==> src/rtl/multi_hex_display.sv <==
// Multi-digit hex display driver.
//
// Latches DIGITS hex nibbles plus decimal points on `load`. It presents them two ways:
// - as static active-low 7-segment codes on hex_out;
// - as a registered, time-multiplexed scan on seg_mux/an.
//
// Optional leading-zero blanking (blank_lz) is sampled live.
//
// Define HEX_BLINK_EN to add a blink counter. Digits selected by blink_mask are then
// blanked while the blink phase is high. Without the macro, blink_mask is accepted and
// ignored.
//
// Ports:
//   clk        sole clock, rising edge
//   rst        synchronous active-high reset
//   value      hex nibbles, digit i = value[4i+3:4i]
//   dp         per-digit decimal point request (active-high)
//   load       latch value/dp
//   blank_lz   leading-zero blanking enable
//   blink_mask per-digit blink enable
//   hex_out    static active-low segments, digit i = hex_out[8i+7:8i]
//   seg_mux    active-low segments of the scanned digit (registered)
//   an         one-hot active-low digit select (registered)
module multi_hex_display #(
  parameter int unsigned DIGITS    = 4,
  parameter int unsigned SCAN_DIV  = 50000,
  parameter int unsigned BLINK_DIV = 12500000
) (
  input  logic                  clk,
  input  logic                  rst,
  input  logic [4*DIGITS-1:0]   value,
  input  logic [DIGITS-1:0]     dp,
  input  logic                  load,
  input  logic                  blank_lz,
  input  logic [DIGITS-1:0]     blink_mask,
  output logic [8*DIGITS-1:0]   hex_out,
  output logic [7:0]            seg_mux,
  output logic [DIGITS-1:0]     an
);

  localparam int unsigned ScanW = (SCAN_DIV > 1) ? $clog2(SCAN_DIV) : 1;
  localparam int unsigned IdxW  = (DIGITS > 1) ? $clog2(DIGITS) : 1;
  localparam logic [ScanW-1:0] ScanMax = ScanW'(SCAN_DIV - 1);
  localparam logic [IdxW-1:0]  IdxMax  = IdxW'(DIGITS - 1);

  logic [4*DIGITS-1:0] val_q;
  logic [DIGITS-1:0]   dp_q;
  logic [ScanW-1:0]    scan_cnt_q, scan_cnt_d;
  logic [IdxW-1:0]     scan_idx_q, scan_idx_d;
  logic [DIGITS-1:0]   an_q, an_d;
  logic [7:0]          seg_q, seg_d;
  logic [DIGITS-1:0]   lz_blank;
  logic [DIGITS-1:0]   blink_blank;
  logic                upper_zero;

  // Active-high g..a pattern for one nibble.
  function automatic logic [6:0] seg_decode(input logic [3:0] nib);
    seg_decode = 7'h00;
    case (nib)
      4'h0: seg_decode = 7'h3F;
      4'h1: seg_decode = 7'h06;
      4'h2: seg_decode = 7'h5B;
      4'h3: seg_decode = 7'h4F;
      4'h4: seg_decode = 7'h66;
      4'h5: seg_decode = 7'h6D;
      4'h6: seg_decode = 7'h7D;
      4'h7: seg_decode = 7'h07;
      4'h8: seg_decode = 7'h7F;
      4'h9: seg_decode = 7'h6F;
      4'hA: seg_decode = 7'h77;
      4'hB: seg_decode = 7'h7C;
      4'hC: seg_decode = 7'h39;
      4'hD: seg_decode = 7'h5E;
      4'hE: seg_decode = 7'h79;
      4'hF: seg_decode = 7'h71;
    endcase
  endfunction

  // Walk down from the top digit. A digit is a leading zero while it and everything
  // above it is zero. Digit 0 always shows.
  always_comb begin
    upper_zero = 1'b1;
    lz_blank   = '0;
    for (int i = DIGITS - 1; i >= 0; i--) begin
      upper_zero  = upper_zero & (val_q[4*i +: 4] == 4'h0);
      lz_blank[i] = blank_lz & upper_zero & (i != 0);
    end
  end

`ifdef HEX_BLINK_EN
  localparam int unsigned BlinkW = (BLINK_DIV > 1) ? $clog2(BLINK_DIV) : 1;
  localparam logic [BlinkW-1:0] BlinkMax = BlinkW'(BLINK_DIV - 1);

  logic [BlinkW-1:0] blink_cnt_q, blink_cnt_d;
  logic              blink_phase_q, blink_phase_d;

  always_comb begin
    blink_cnt_d   = blink_cnt_q + BlinkW'(1);
    blink_phase_d = blink_phase_q;
    if (blink_cnt_q == BlinkMax) begin
      blink_cnt_d   = '0;
      blink_phase_d = ~blink_phase_q;
    end
  end

  always_ff @(posedge clk) begin
    if (rst) begin
      blink_cnt_q   <= '0;
      blink_phase_q <= 1'b0;
    end else begin
      blink_cnt_q   <= blink_cnt_d;
      blink_phase_q <= blink_phase_d;
    end
  end

  assign blink_blank = blink_phase_q ? blink_mask : '0;
`else
  logic        unused_blink_mask;
  logic [31:0] unused_blink_div;
  assign unused_blink_mask = ^blink_mask;
  assign unused_blink_div  = BLINK_DIV;
  assign blink_blank       = '0;
`endif

  always_comb begin
    hex_out = '0;
    for (int i = 0; i < DIGITS; i++) begin
      if (lz_blank[i] || blink_blank[i]) begin
        hex_out[8*i +: 8] = 8'hFF;
      end else begin
        hex_out[8*i +: 8] = {~dp_q[i], ~seg_decode(val_q[4*i +: 4])};
      end
    end
  end

  // Scan timing; with DIGITS=1, IdxMax is 0 so the index never leaves 0.
  always_comb begin
    scan_cnt_d = scan_cnt_q + ScanW'(1);
    scan_idx_d = scan_idx_q;
    if (scan_cnt_q == ScanMax) begin
      scan_cnt_d = '0;
      scan_idx_d = (scan_idx_q == IdxMax) ? '0 : scan_idx_q + IdxW'(1);
    end
  end

  // Mux outputs track the index being entered, so an/seg_mux change on the same edge
  // as scan_idx.
  always_comb begin
    seg_d = 8'hFF;
    an_d  = '1;
    for (int i = 0; i < DIGITS; i++) begin
      if (IdxW'(i) == scan_idx_d) begin
        seg_d = hex_out[8*i +: 8];
        an_d[i] = 1'b0;
      end
    end
  end

  always_ff @(posedge clk) begin
    if (rst) begin
      val_q      <= '0;
      dp_q       <= '0;
      scan_cnt_q <= '0;
      scan_idx_q <= '0;
      an_q       <= ~DIGITS'(1);
      seg_q      <= 8'hC0;
    end else begin
      if (load) begin
        val_q <= value;
        dp_q  <= dp;
      end
      scan_cnt_q <= scan_cnt_d;
      scan_idx_q <= scan_idx_d;
      an_q       <= an_d;
      seg_q      <= seg_d;
    end
  end

  assign seg_mux = seg_q;
  assign an      = an_q;

endmodule
==> config.mk <==
export PLATFORM = asap7
export DESIGN_NAME = multi_hex_display
export DESIGN_NICKNAME = d
export VERILOG_FILES = /design/src/rtl/multi_hex_display.sv
export SDC_FILE = /design/constraint.sdc
export NUM_CORES = 1
export LEC_CHECK = 0
export BUFFER_PORTS_ARGS = -buffer_cell BUFx2_ASAP7_75t_R
export CELL_PAD_IN_SITES_DETAIL_PLACEMENT = 0
export CELL_PAD_IN_SITES_GLOBAL_PLACEMENT = 1
export CORE_AREA = 1 1 9.4 17.9
export CORNER = BC
export CTS_CLUSTER_SIZE = 30
export DETAILED_ROUTE_END_ITERATION = 6
export DIE_AREA = 0 0 10.4 18.9
export HOLD_SLACK_MARGIN = 2.0
export PLACE_DENSITY = 0.73
export SLEW_MARGIN = 10
export SYNTH_ARGS = -nofsm -noshare
export SYNTH_HDL_FRONTEND = slang
export SYNTH_SLANG_ARGS = --single-unit
==> constraint.sdc <==
# times in ps, capacitances in fF
create_clock -name clk -period 729 [get_ports clk]
set_input_delay 36.45 -clock clk [delete_from_list [all_inputs] [get_ports clk]]
set_output_delay 36.45 -clock clk [all_outputs]
set_load 0.5 [all_outputs]
==> asap7_excerpts/config.mk <==
# Excerpt of asap7/config.mk
# The design's config.mk overrides what is set with ?=.
export DONT_USE_CELLS          = *x1p*_ASAP7* *xp*_ASAP7*
export DONT_USE_CELLS          += SDF* ICG*
export PLACE_DENSITY ?= 0.60
export MIN_ROUTING_LAYER       ?= M2
export MIN_CLK_ROUTING_LAYER   ?= M4
export MAX_ROUTING_LAYER       ?= M7
==> asap7_excerpts/tech.lef <==
# Excerpt of asap7/lef/asap7_tech_1x_201209.lef
LAYER M2
  TYPE ROUTING ;
  DIRECTION HORIZONTAL ;
  WIDTH 0.018 ;
  PITCH 0.045 0.036 ;
END M2
LAYER M3
  TYPE ROUTING ;
  DIRECTION VERTICAL ;
  PITCH 0.036 ;
  WIDTH 0.018 ;
END M3
LAYER M4
  TYPE ROUTING ;
  DIRECTION HORIZONTAL ;
  PITCH 0.048 ;
  WIDTH 0.024 ;
END M4
LAYER M5
  TYPE ROUTING ;
  DIRECTION VERTICAL ;
  PITCH 0.048 ;
  WIDTH 0.024 ;
END M5
LAYER M6
  TYPE ROUTING ;
  DIRECTION HORIZONTAL ;
  PITCH 0.064 ;
  WIDTH 0.032 ;
END M6
LAYER M7
  TYPE ROUTING ;
  DIRECTION VERTICAL ;
  PITCH 0.064 ;
  WIDTH 0.032 ;
  TYPE ROUTING ;
  DIRECTION VERTICAL ;
END M7
# Excerpt of asap7/lef/asap7sc7p5t_28_R_1x_220121a.lef
SITE asap7sc7p5t
  CLASS CORE ;
  SIZE 0.054 BY 0.270 ;
END asap7sc7p5t
==> asap7_excerpts/setRC.tcl <==
# Excerpt of asap7/setRC.tcl
# Resistance in kohm and capacitance in fF, per um of wire. Final timing uses extracted values instead.
set_layer_rc -layer M2 -resistance 4.62311E-02 -capacitance 1.84542E-01
set_layer_rc -layer M3 -resistance 3.63251E-02 -capacitance 1.53955E-01
set_layer_rc -layer M4 -resistance 2.03083E-02 -capacitance 1.89434E-01
set_layer_rc -layer M5 -resistance 1.93005E-02 -capacitance 1.71593E-01
set_layer_rc -layer M6 -resistance 1.18619E-02 -capacitance 1.76146E-01
set_layer_rc -layer M7 -resistance 1.25311E-02 -capacitance 1.47030E-01
set_wire_rc -signal -resistance 3.23151E-02 -capacitance 1.73323E-01
set_wire_rc -clock -resistance 5.13971E-02 -capacitance 1.44549E-01
==> asap7_excerpts/cells.lib <==
/* An excerpt, not the whole library; the values are those that the flow read. Cells: for some kinds
   of gate, the type with the most instances after synthesis (run 1). It also covers part of the
   worst setup path after synthesis (run 1). Delay tables are given for some arcs of that path.
   Further tables are examples, with their first few index points only. All files have the units and
   conditions of the first. Everything else is left out. */
/* asap7/lib/NLDM/asap7sc7p5t_AO_RVT_FF_nldm_211120.lib.gz */
library (asap7sc7p5t_AO_RVT_FF_nldm_211120) {
  delay_model : table_lookup;
  capacitive_load_unit (1,ff);
  leakage_power_unit : "1pW";
  time_unit : "1ps";
  voltage_unit : "1V";
  input_threshold_pct_fall : 50;
  input_threshold_pct_rise : 50;
  nom_temperature : 0;
  nom_voltage : 0.77;
  output_threshold_pct_fall : 50;
  output_threshold_pct_rise : 50;
  slew_lower_threshold_pct_fall : 10;
  slew_lower_threshold_pct_rise : 10;
  slew_upper_threshold_pct_fall : 90;
  slew_upper_threshold_pct_rise : 90;
  operating_conditions (PVT_0P77V_0C) {
    process : 1;
    temperature : 0;
    voltage : 0.77;
  }
  power_lut_template (power_template_7x7_x1) {
    variable_1 : input_transition_time;
    variable_2 : total_output_net_capacitance;
  }
  cell (AO21x1_ASAP7_75t_R) {
    area : 0.08748;
    leakage_power () {
      value : 82.0151;
    }
    pin (Y) {
      direction : output;
      function : "(A1 * A2) + (B)";
      internal_power () {
        related_pin : "B";
        when : "(!A1 * !A2)";
        rise_power (power_template_7x7_x1) {
          index_1 ("5, 10");
          index_2 ("0.72, 1.44");
          values ( \
            "0.124563, 0.130423", \
            "0.118582, 0.123404" \
          );
        }
      }
    }
    pin (A1) {
      direction : input;
      capacitance : 0.620008;
    }
    pin (A2) {
      direction : input;
      capacitance : 0.634173;
    }
    pin (B) {
      direction : input;
      capacitance : 0.634463;
    }
  }
}
/* asap7/lib/NLDM/asap7sc7p5t_SIMPLE_RVT_FF_nldm_211120.lib.gz */
library (asap7sc7p5t_SIMPLE_RVT_FF_nldm_250407) {
  lu_table_template (delay_template_7x7) {
    variable_1 : input_net_transition;
    variable_2 : total_output_net_capacitance;
  }
  cell (AND2x4_ASAP7_75t_R) {
    area : 0.1458;
    pin (Y) {
      direction : output;
      function : "(A * B)";
      timing () {
        related_pin : "B";
        timing_sense : positive_unate;
        timing_type : combinational;
        cell_rise (delay_template_7x7) {
          index_1 ("5, 10, 20, 40, 80, 160, 320");
          index_2 ("2.88, 5.76, 11.52, 23.04, 46.08, 92.16, 184.32");
          values ( \
            "14.0492, 16.5452, 20.8609, 28.7808, 44.1583, 74.7182, 135.736", \
            "15.5063, 17.9984, 22.314, 30.2444, 45.6274, 76.1916, 137.231", \
            "18.0845, 20.5913, 24.9055, 32.8447, 48.2361, 78.8027, 139.829", \
            "21.4356, 23.9774, 28.3677, 36.4382, 51.8432, 82.4045, 143.436", \
            "25.8018, 28.368, 32.7724, 40.7737, 56.2754, 86.9663, 148", \
            "31.0228, 33.8, 38.2879, 46.2863, 61.7711, 92.3017, 153.415", \
            "36.722, 39.8837, 44.7788, 52.8986, 68.2832, 98.8478, 159.849" \
          );
        }
      }
    }
    pin (A) {
      direction : input;
      capacitance : 1.12829;
    }
    pin (B) {
      direction : input;
      capacitance : 1.0873;
    }
  }
  cell (OR2x2_ASAP7_75t_R) {
    area : 0.08748;
    cell_leakage_power : 106.799;
    leakage_power () {
      value : 106.799;
    }
    pin (Y) {
      direction : output;
      function : "(A) + (B)";
    }
    pin (A) {
      direction : input;
      capacitance : 0.574119;
    }
    pin (B) {
      direction : input;
      capacitance : 0.572042;
    }
  }
  cell (OR3x1_ASAP7_75t_R) {
    area : 0.08748;
    pin (Y) {
      direction : output;
      function : "(A) + (B) + (C)";
      timing () {
        related_pin : "C";
        timing_sense : positive_unate;
        timing_type : combinational;
        cell_fall (delay_template_7x7) {
          index_1 ("5, 10, 20, 40, 80, 160, 320");
          index_2 ("0.72, 1.44, 2.88, 5.76, 11.52, 23.04, 46.08");
          values ( \
            "19.7481, 22.3152, 26.5745, 33.9556, 47.627, 74.3527, 127.546", \
            "20.6325, 23.1986, 27.4568, 34.8433, 48.5186, 75.2448, 128.466", \
            "22.3352, 24.8895, 29.1497, 36.5426, 50.231, 76.9363, 130.167", \
            "24.8863, 27.5249, 31.9081, 39.4055, 53.1461, 79.8719, 133.097", \
            "28.8688, 31.6153, 36.1276, 43.787, 57.6517, 84.5071, 137.781", \
            "35.5537, 38.5003, 43.2339, 51.0964, 65.1403, 92.0723, 145.468", \
            "46.9844, 50.262, 55.4162, 63.687, 78.1133, 105.19, 158.615" \
          );
        }
      }
    }
    pin (A) {
      direction : input;
      capacitance : 0.653695;
    }
    pin (B) {
      direction : input;
      capacitance : 0.613187;
    }
    pin (C) {
      direction : input;
      capacitance : 0.646268;
    }
  }
}
/* asap7/lib/NLDM/asap7sc7p5t_SEQ_RVT_FF_nldm_220123.lib */
library (asap7sc7p5t_SEQ_RVT_FF_nldm_220123) {
  lu_table_template (delay_template_7x7) {
    variable_1 : input_net_transition;
    variable_2 : total_output_net_capacitance;
  }
  power_lut_template (passive_power_template_7x1) {
    variable_1 : input_transition_time;
  }
  cell (DFFHQNx1_ASAP7_75t_R) {
    area : 0.2916;
    leakage_power () {
      value : 150.698;
    }
    pin (QN) {
      direction : output;
      function : "IQN";
      timing () {
        related_pin : "CLK";
        timing_sense : non_unate;
        timing_type : rising_edge;
        cell_fall (delay_template_7x7) {
          index_1 ("5, 10, 20, 40, 80, 160, 320");
          index_2 ("0.72, 1.44, 2.88, 5.76, 11.52, 23.04, 46.08");
          values ( \
            "32.221, 35.789, 41.5655, 50.4255, 65.2031, 92.4605, 145.878", \
            "33.746, 37.3171, 43.095, 51.954, 66.7169, 93.9906, 147.409", \
            "36.461, 40.0331, 45.8049, 54.6668, 69.46, 96.7046, 150.123", \
            "40.3932, 43.9543, 49.7248, 58.5865, 73.3693, 100.627, 154.045", \
            "45.564, 49.1282, 54.8955, 63.7651, 78.5317, 105.809, 159.231", \
            "52.3004, 55.8437, 61.6145, 70.4879, 85.2735, 112.537, 165.966", \
            "60.604, 64.1543, 69.9242, 78.7897, 93.5819, 120.861, 174.31" \
          );
        }
      }
    }
    pin (CLK) {
      direction : input;
      capacitance : 0.52201;
      internal_power () {
        when : "(!D * !QN)";
        fall_power (passive_power_template_7x1) {
          index_1 ("5, 10");
          values ( \
            "0.729938, 0.724046" \
          );
        }
      }
    }
    pin (D) {
      direction : input;
      capacitance : 0.62135;
    }
    ff (IQN,IQNN) {
      clocked_on : "CLK";
      next_state : "!D";
    }
  }
}
# [Word-level counts from Yosys, hierarchy flattened]
# Memory sizes are Yosys's and may differ from the RTL's. A register that Yosys moved wholly into a read port is not among the register bits.
# Cells that the tools add are included.
[totals] regBits=50 romBits=448 input_bits=28 elab_cells=59 memories=4
[op_classes] addsub=2 eq_ne=5 mux=24 bitwise_logic=13 reduce_logical=5
[mem_list] memory="(name not given)" depth=16 word_bits=7 rd=1 rd_clocked_by_memory_dff=1 wr=0 line="59" source="case (nib)"
[mem_list] memory="(name not given)" depth=16 word_bits=7 rd=1 rd_clocked_by_memory_dff=1 wr=0 line="59"
[mem_list] memory="(name not given)" depth=16 word_bits=7 rd=1 rd_clocked_by_memory_dff=1 wr=0 line="59"
[mem_list] memory="(name not given)" depth=16 word_bits=7 rd=1 rd_clocked_by_memory_dff=1 wr=0 line="59"
[ops] operator="2-to-1 mux 8 bit" n=7
[ops] operator="2-to-1 mux 4 bit" n=8
[ops] operator="inverter 7 bit" n=4
[ops] operator="2-to-1 mux 7 bit" n=3
[ops] operator="adder 16 x 1 -> 16 bit, second input constant" n=1
[ops] operator="equality test 16 bit, second input constant" n=1
[ops] operator="zero test 4 bit" n=3
[ops] operator="AND 1 bit" n=5
[ops] operator="equality test 2 bit, first input constant" n=2
[ops] operator="2-to-1 mux 1 bit" n=4
[ops] operator="2-to-1 mux 2 bit" n=2
[ops] operator="inverter 1 bit" n=4
[ops] operator="adder 2 x 1 -> 2 bit, second input constant" n=1
[ops] operator="equality test 1 x 2 -> 1 bit, first input constant" n=1
[ops] operator="equality test 2 bit, second input constant" n=1
[ops] operator="zero test 2 bit" n=1
[ops] operator="OR reduction 2 bit" n=1

# [Depth between registers and ports, before layout]
# Gate-level depths: netlist (run 1).
[logic_depth] depth_word=10 ltp_mapped=8

# [Least setup slack after synthesis (run 1)]
# OpenSTA, ideal clock, no wires.
[synth_timing] path_kind="register -> register" start="register scan_cnt_q[0]" end="register scan_cnt_q[15]" setup_time_ps=14.9 t_arrival_ps=227.5 path_slack_ps=486.5 stages_incl_launch_ff=7 n_path_buf=0 cell_sequence="DFFHQNx1 > OR5x1 > OR5x1 > OR5x1 > OR3x1 > XNOR2x1 > AND2x4"
[synth_between] elab_chain_len=2 elab_cells_between_ends=3
[synth_lines] element="start, declared" line="48" source="logic [ScanW-1:0] scan_cnt_q, scan_cnt_d;"
[synth_lines] element="start signal, assigned" line="172" source="scan_cnt_q <= scan_cnt_d;"
[synth_lines] element="parallel branches: the longest is 2 deep, another holds adder 16 x 1 -> 16 bit"
# Parallel ways; which one is timed is not known.
# A chain may end at the register's enable or synchronous reset.

# [Worst setup path after layout (run 1)]
[layout_timing] start="register val_q[14]" end="output hex_out[14]"
[layout_between] elab_chain_len=5
[layout_lines] element="start, declared" line="46" source="logic [4*DIGITS-1:0] val_q;"
[layout_lines] element="start signal, assigned" line="169" source="val_q <= value;"
[layout_lines] element="zero test 4 bit" line="85" source="upper_zero = upper_zero & (val_q[4*i +: 4] == 4'h0);"
[layout_lines] element="AND 1 bit (2 in a row)" line="85"
[layout_lines] element="AND 1 bit" line="86" source="lz_blank[i] = blank_lz & upper_zero & (i != 0);"
[layout_lines] element="2-to-1 mux 8 bit" line="128" source="if (lz_blank[i] || blink_blank[i]) begin"
[layout_lines] element="end, declared" line="36" source="output logic [8*DIGITS-1:0] hex_out,"
# Every way passes these cells.

# [Cells and area after synthesis (run 1), for the excerpt's cell types]
[synth_cell_usage] cell_type="DFFHQNx1" n=78 total_area_um2=22.745
[synth_cell_usage] cell_type="AO21x1" n=51 total_area_um2=4.461
[synth_cell_usage] cell_type="OR2x2" n=49 total_area_um2=4.287
[synth_cell_usage] cell_type="OR3x1" n=12 total_area_um2=1.050
[synth_cell_usage] cell_type="AND2x4" n=1 total_area_um2=0.146
[synth_cell_usage] cell_type="other types (25)" n=238 total_area_um2=21.899
[synth_cell_usage] cell_type="total" n=429 total_area_um2=54.588

# [Worst setup path after synthesis (run 1), arc by arc]
# OpenSTA, ideal clock, no wires.
[synth_path_start] path_kind="register -> register" launch_clock_arrival_ps=0.0
[synth_path_arcs] cell_type="DFFHQNx1" arc="CLK -> QN" edge_in_out="rise -> fall" input_transition_ps=0.0 load_fF=4.61 cell_delay_ps=45.3
[synth_path_arcs] cell_type="OR5x1" arc="B -> Y" edge_in_out="fall -> fall" input_transition_ps=32.8 load_fF=3.46 cell_delay_ps=43.3
[synth_path_arcs] cell_type="OR5x1" arc="E -> Y" edge_in_out="fall -> fall" input_transition_ps=25.6 load_fF=2.81 cell_delay_ps=42.6
[synth_path_arcs] cell_type="OR5x1" arc="E -> Y" edge_in_out="fall -> fall" input_transition_ps=22.5 load_fF=2.90 cell_delay_ps=42.5
[synth_path_arcs] cell_type="OR3x1" arc="C -> Y" edge_in_out="fall -> fall" input_transition_ps=23.0 load_fF=2.30 cell_delay_ps=27.8
[synth_path_arcs] cell_type="XNOR2x1" arc="B -> Y" edge_in_out="fall -> rise" input_transition_ps=16.7 load_fF=1.09 cell_delay_ps=11.0
[synth_path_arcs] cell_type="AND2x4" arc="B -> Y" edge_in_out="rise -> rise" input_transition_ps=15.6 load_fF=0.62 cell_delay_ps=15.0
[synth_capture] t_arrival_ps=227.5 required_ps=714.1 path_slack_ps=486.5

==> results_dict.tcl, run 1 <==
set metrics [dict create \
    status "completed" \
    synth_comb_area_leader "simple AND/OR/NAND/NOR gates" \
    place_congestion 0.566 \
    cp_cell_sequence "AND5x1 > AND3x1 > OR2x2 > BUFx2" \
    max_slew_margin_pct 67.8 \
    ys_seq_area_share_pct 41.7 \
    tightest_slew_ps 103 \
    dr_total_vias 3678 \
    yosysTopAreaCellShare_pct 41.7 \
    cts-htree-levels 3 \
    syn_area_sq_um 54.6 \
    leakage_nw 40.4 \
    final_antenna_net_count 0 \
    reg2regPathDepth 6 \
    synth-seq-cells 78 \
    drtPass1Iterations 4 \
    power_w 0.000371 \
    die_area_sq_um 197 \
    timing.final.crit_share_pct 37.9 \
    globalRoutem4Util_pct 2.06 \
    port_buffers 67 \
    core_area_sq_um 140 \
    cts_resized 0 \
    track_usage_pct 6.25 \
    rows 62 \
    rsz0062_at_grt "false" \
    finalHoldViolCount 0 \
    area_growth_pct 17.0 \
    synth_area_leaders "DFFHQNx1, AO21x1, OR2x2" \
    synth_cells 429 \
    m3WireLength_microns 464 \
    ctsHoldBuffers 0 \
    avgViaCountPerCell 5.97 \
    die_x_microns 10.4 \
    fmax_mhz 3620 \
    synthDistinctLibCells 30 \
    use_m2_pct 15.0 \
    final-seq-area_sq_um 22.7 \
    final_nets 515 \
    multi_input_area_sq_um 28.6 \
    clock_path_buffers 2 \
    clock_latency_ps 48 \
    synth_fa_ha_area_share_pct 0.962 \
    critPathMaxFanout 17 \
    fin_area_sq_um 63.9 \
    gr-total-overflow 0 \
    routedWlPerCell_microns 1.62 \
    drt-m2-wl_microns 447 \
    ys.warnings.count 1 \
    crit_type "flip-flop to output port" \
    cp_data_arrival_time_ps 240 \
    clk_pin_slew_ps 20 \
    synth_simple_gate_area_share_pct 29.1 \
    yosysTopAreaCell "DFFHQNx1" \
    hold_depth 2 \
    dpl_cell_area_sq_um 61.6 \
    setup_violations 0 \
    gr-usage-m3_pct 11.5 \
    drc 0 \
    synth_nets 457 \
    routed_wl_microns 999 \
    ios 72 \
    n_antenna_cell 0 \
    clock-sinks 78 \
    die_h_microns 18.9 \
    r2r_end "seg_mux[2]" \
    rrSetupSlack_ps 464 \
    post-cts-setup-buffers 0 \
    grt.busiest_layer "M2" \
    cts_buffers 9 \
    min_path_type "input pin to flip-flop" \
    grt_start_max_net_pins 34 \
    grt_pass1_wl_microns 1600 \
    hpwl_microns 770 \
    crit_path_top_delay_cell "AND5x1" \
    worstHoldStart "dp[0]" \
    period_needed_ps 276 \
    min_to "dp_q[0]" \
    cp.required_ps 693 \
    avgSynthCellArea_sq_um 0.127 \
    end_kind "output port" \
    cts_tree "done" \
    crit_path_start_kind "flip-flop" \
    critPathBufInv 1 \
    wl_m4_microns 64 \
    r2r_start "scan_cnt_q[0]" \
    cp_slowest_stage_delay_ps 64 \
    tns_ps 0 \
    finalClockSkew_ps 3.10 \
    critPathTopFamily "simple AND/OR/NAND/NOR gates" \
    cap_violations 0 \
    drive_gt1_share_pct 40.9 \
    fillers 760 \
    slew_viol_final 0 \
    ir_drop_mv 1.65 \
    drtIter0Drc 108 \
    synth_compound_area_share_pct 21.4 \
    ctsRootBufferMaster "BUFx4" \
    synth_xor_area_share_pct 0.908 \
    powerDensity_nw_per_um2 5810 \
    start_util_pct 39.0 \
    first_global_vias 3310 \
]
==> worst max-delay path by stage <==
stage | startpoint | to | slack [ps] | depth (start not counted)
detailed placement | scan_cnt_q[0] | seg_mux[0] | 465 | 6
floorplan | scan_cnt_q[0] | scan_cnt_q[15] | 487 | 6
finish | val_q[14] | hex_out[14] | 453 | 4
CTS | val_q[14] | hex_out[13] | 451 | 4
global placement | scan_cnt_q[0] | seg_mux[0] | 465 | 6
global route | val_q[14] | hex_out[14] | 442 | 4
==> cell usage after synthesis <==
library cell and instances:
DFFHQNx1 78, AO21x1 51, OR2x2 49, NAND2x1 48, INVx1 40, OA21x2 25, AND3x1 18, BUFx2 18
OA211x2 16, AND2x2 14, OR3x1 12, OR4x1 11, NOR2x1 7, AO221x1 6, OAI21x1 5, AND4x1 4
MAJx2 4, OA22x2 4, OR5x1 4, AND5x1 3, BUFx3 2, XOR2x2 2, AND2x4 1, AND5x2 1
AOI21x1 1, AOI221x1 1, NOR3x1 1, OA221x2 1, OA31x2 1, XNOR2x1 1
==> kinds of logic (layout without fill, tap and decap cells) <==
logic type               after synthesis  count (layout)
flip-flops                            78              78
AND/OR/NAND/NOR                      173             173
adder cells (fa/ha/maj)                4               4
buffers and inverters                 60             123
AO/OA/AOI/OAI                        111             111
XOR/XNOR                               3               3
==> stage by stage <==
step | std cells | setup slack [ps] | hold slack (ps) | utilization (%)
CTS | 616 | 451 | 5.96 | 45.6
finish | 616 | 453 | 7.10 | 45.6
global placement | 600 | 465 | 39.1 | 44.0
detailed placement | 600 | 465 | 38.7 | 44.0
global route | 616 | 442 | 4.16 | 45.6
floorplan | 429 | 487 | 37.4 | -
==> cells in the final DEF (no fill, tap or decap) <==
| master | Yosys | final |
|---|---|---|
| AND4x1 | 4 | 4 |
| AO221x1 | 6 | 6 |
| OA211x2 | 16 | 16 |
| AND2x2 | 14 | 14 |
| OR2x2 | 49 | 49 |
| OAI21x1 | 5 | 5 |
| AO21x1 | 51 | 51 |
| OA221x2 | 1 | 1 |
| OA22x2 | 4 | 4 |
| AOI221x1 | 1 | 1 |
| OR4x1 | 11 | 11 |
| INVx6 | 0 | 2 |
| XOR2x2 | 2 | 2 |
| BUFx2 | 18 | 67 |
| AND5x1 | 3 | 3 |
| OA21x2 | 25 | 25 |
| OA31x2 | 1 | 1 |
| BUFx24 | 0 | 2 |
| DFFHQNx1 | 78 | 78 |
| OR5x1 | 4 | 4 |
| XNOR2x1 | 1 | 1 |
| INVx3 | 0 | 2 |
| BUFx4 | 0 | 9 |
| NOR2x1 | 7 | 7 |
| AND5x2 | 1 | 1 |
| NOR3x1 | 1 | 1 |
| AOI21x1 | 1 | 1 |
| OR3x1 | 12 | 12 |
| MAJx2 | 4 | 4 |
| AND3x1 | 18 | 18 |
| BUFx4f | 0 | 1 |
| AND2x4 | 1 | 1 |
| INVx1 | 40 | 40 |
| NAND2x1 | 48 | 48 |
==> routing by layer <==
layer,share of wire (%),vias to the layer above
M1,-,1582
M2,45,1902
M3,46,166
M4,6.4,28
M5,2.2,0
M6,0,0
M7,0,-
==> cell type report <==
type	instances	share of cell area [%]
Clock buffer	12	2.99
Clock inverter	4	0.593
Inverter	40	2.74
Multi-Input combinational cell	291	44.8
Sequential cell	78	35.6
Tap cell	124	5.66
Timing Repair Buffer	67	7.64
==> power by group <==
group	internal, W	switching, W
clock	0.0000731	0.0000625
combinational	0.0000321	0.0000269
sequential	0.000172	0.00000470
Note: power is estimated with default switching activity, not from simulation.
==> run 2, diff against run 1 <==
--- a/config.mk
+++ b/config.mk
@@ -14,7 +14,7 @@
 export DETAILED_ROUTE_END_ITERATION = 6
 export DIE_AREA = 0 0 10.4 18.9
 export HOLD_SLACK_MARGIN = 2.0
-export PLACE_DENSITY = 0.73
+export PLACE_DENSITY = 0.76
 export SLEW_MARGIN = 10
 export SYNTH_ARGS = -nofsm -noshare
 export SYNTH_HDL_FRONTEND = slang
==> constraint.sdc (replaced) <==
# times in ps, capacitances in fF
create_clock -name clk -period 250 [get_ports clk]
set_input_delay 12.5 -clock clk [delete_from_list [all_inputs] [get_ports clk]]
set_output_delay 12.5 -clock clk [all_outputs]
set_load 0.5 [all_outputs]
==> results_dict.tcl, run 2 (synthesis results as in run 1) <==
set metrics [dict create \
    status "completed" \
    power_w 0.00106 \
    cts_buffers 9 \
    ctsRootBufferMaster "BUFx4" \
    whs_ps 4.58 \
    seq_power_share_pct 48.5 \
    ir_drop_mv 4.01 \
    timing.final.crit_share_pct 95.7 \
    rrSetupSlack_ps 11 \
    p_int_w 0.000800 \
    tns_ps 0 \
    p_clk_share_pct 34.8 \
    period_needed_ps 239 \
    ios 72 \
    cp.required_ps 289 \
    swShare_pct 24.8 \
    cts_resized 0 \
    drtPass1Iterations 4 \
    rsz0062_at_grt "false" \
    n_antenna_cell 0 \
    tightest_slew_ps 60.8 \
    crit_type "flip-flop to flip-flop" \
    post-cts-setup-buffers 0 \
    slew_viol_final 0 \
    rows 62 \
    cp_cell_sequence "OR4x1 > OR4x1 > OA21x2 > NOR2x1 > AND3x1 > AO221x1" \
    dpl.cell_count 611 \
    wl_m4_microns 79 \
    routed_wl_microns 1000 \
    start_util_pct 39.0 \
    path_common_cell "OR4x1" \
    first_global_vias 3412 \
    reg2regPathDepth 6 \
    cp_slowest_stage_delay_ps 52 \
    finalClockSkew_ps 3.03 \
    fillers 732 \
    hold_depth 5 \
    dr_total_vias 3787 \
    worstHoldStart "value[7]" \
    clock-sinks 78 \
    combPwrFrac_pct 16.7 \
    fin_area_sq_um 65.4 \
    final_antenna_net_count 0 \
    p_sw_w 0.000263 \
    hpwl_microns 784 \
    clk_pin_slew_ps 19 \
    leakage_nw 42.0 \
    m3WireLength_microns 448 \
    drive_gt1_share_pct 43.3 \
    crit_path_start_kind "flip-flop" \
    drc 0 \
    cp_data_arrival_time_ps 278 \
    critPathMaxFanout 9 \
    fmax_mhz 4180 \
    cts-htree-levels 3 \
    drt-m2-wl_microns 444 \
    powerDensity_nw_per_um2 16200 \
    min_path_type "input pin to flip-flop" \
    final_cells 637 \
    area_growth_pct 19.9 \
    r2r_start "scan_cnt_q[0]" \
    final_common_cell "DFFHQNx1" \
    port_buffers 67 \
    die_x_microns 10.4 \
    dpl_cell_area_sq_um 62.6 \
    clock_latency_ps 48 \
    place_congestion 0.580 \
    grt_pass1_wl_microns 1620 \
    core_area_sq_um 140 \
    avgViaCountPerCell 5.95 \
    setup_violations 0 \
    end_kind "flip-flop" \
    layout_common_cells "DFFHQNx1, BUFx2, AO21x1, OR2x2, NAND2x1" \
    die_area_sq_um 197 \
    cts_tree "done" \
    drtIter0Drc 125 \
    critPathTopFamily "simple AND/OR/NAND/NOR gates" \
    clock_path_buffers 2 \
    grt_start_max_net_pins 34 \
    crit_path_top_delay_cell "DFFHQNx1" \
    cap_violations 0 \
    track_usage_pct 6.32 \
    multi_input_area_sq_um 28.6 \
    final_nets 536 \
    r2r_end "seg_mux[1]" \
    final-seq-area_sq_um 22.7 \
    critPathBufInv 0 \
    gr-total-overflow 0 \
    finalHoldViolCount 0 \
    routedWlPerCell_microns 1.58 \
    die_h_microns 18.9 \
    max_slew_margin_pct 81.0 \
]
-- run 2: changes by cell type in the layout (fill, tap and decap cells not counted), moves of 2 or more --
cell and delta:
BUFx3 +10, INVx6 -2, BUFx2 +10, BUFx24 -2, BUFx12 +4
-- run 2: tightest hold or removal path, delay by kind of cell --
kind	cells	cell delay (ps)
simple gates	1	5
buf+inv	1	10
compound gates	3	37
-- run 2: final cells by class --
cell class	count	area share [%]
Multi-Input combinational cell	291	43.7
Sequential cell	78	34.8
Tap cell	124	5.52
Inverter	40	2.67
Timing Repair Buffer	88	10.1
Clock inverter	3	0.379
Clock buffer	13	2.83
-- run 2: worst max path at each step --
stage	depth (start not counted)	from	endpoint	slack, ps
2_1_floorplan	6	scan_cnt_q[0]	scan_cnt_q[15]	8
3_3_place_gp	6	scan_cnt_q[0]	seg_mux[2]	12
3_5_place_dp	6	scan_cnt_q[0]	seg_mux[2]	11
4_1_cts	6	scan_cnt_q[0]	seg_mux[1]	13
5_1_grt	6	scan_cnt_q[0]	seg_mux[1]	4
6_report	6	scan_cnt_q[0]	seg_mux[1]	11
-- run 2: metrics by stage --
stage | utilization, % | setup slack [ps]
2_1_floorplan | - | 7.55
3_3_place_gp | 44.7 | 12.0
3_5_place_dp | 44.7 | 10.7
4_1_cts | 46.7 | 12.7
5_1_grt | 46.7 | 4.24
6_report | 46.7 | 10.8
-- run 2: per-layer routing --
metal	vias to the layer above	GRT usage (%)	part of all wire (%)
M1	1624	-	-
M2	1964	15.1	44
M3	169	11.3	45
M4	30	2.51	7.9
M5	0	2.31	3.2
M6	0	0	0
M7	-	0	0
-- run 2: repair_timing --
item,4_1_cts,5_1_grt
hold buffers,10,0
setup endpoints to repair,0,0
endpoints found under the hold margin,6,0
-- run 2: power groups by stage --
stage | Combinational (W) | Clock [W] | Sequential [W]
after floorplan | 0.000129 | 0 | 0.000530
after global placement | 0.000176 | 0 | 0.000533
after detailed placement | 0.000176 | 0 | 0.000533
after CTS | 0.000180 | 0.000375 | 0.000515
after global routing | 0.000187 | 0.000388 | 0.000516
final | 0.000178 | 0.000370 | 0.000515
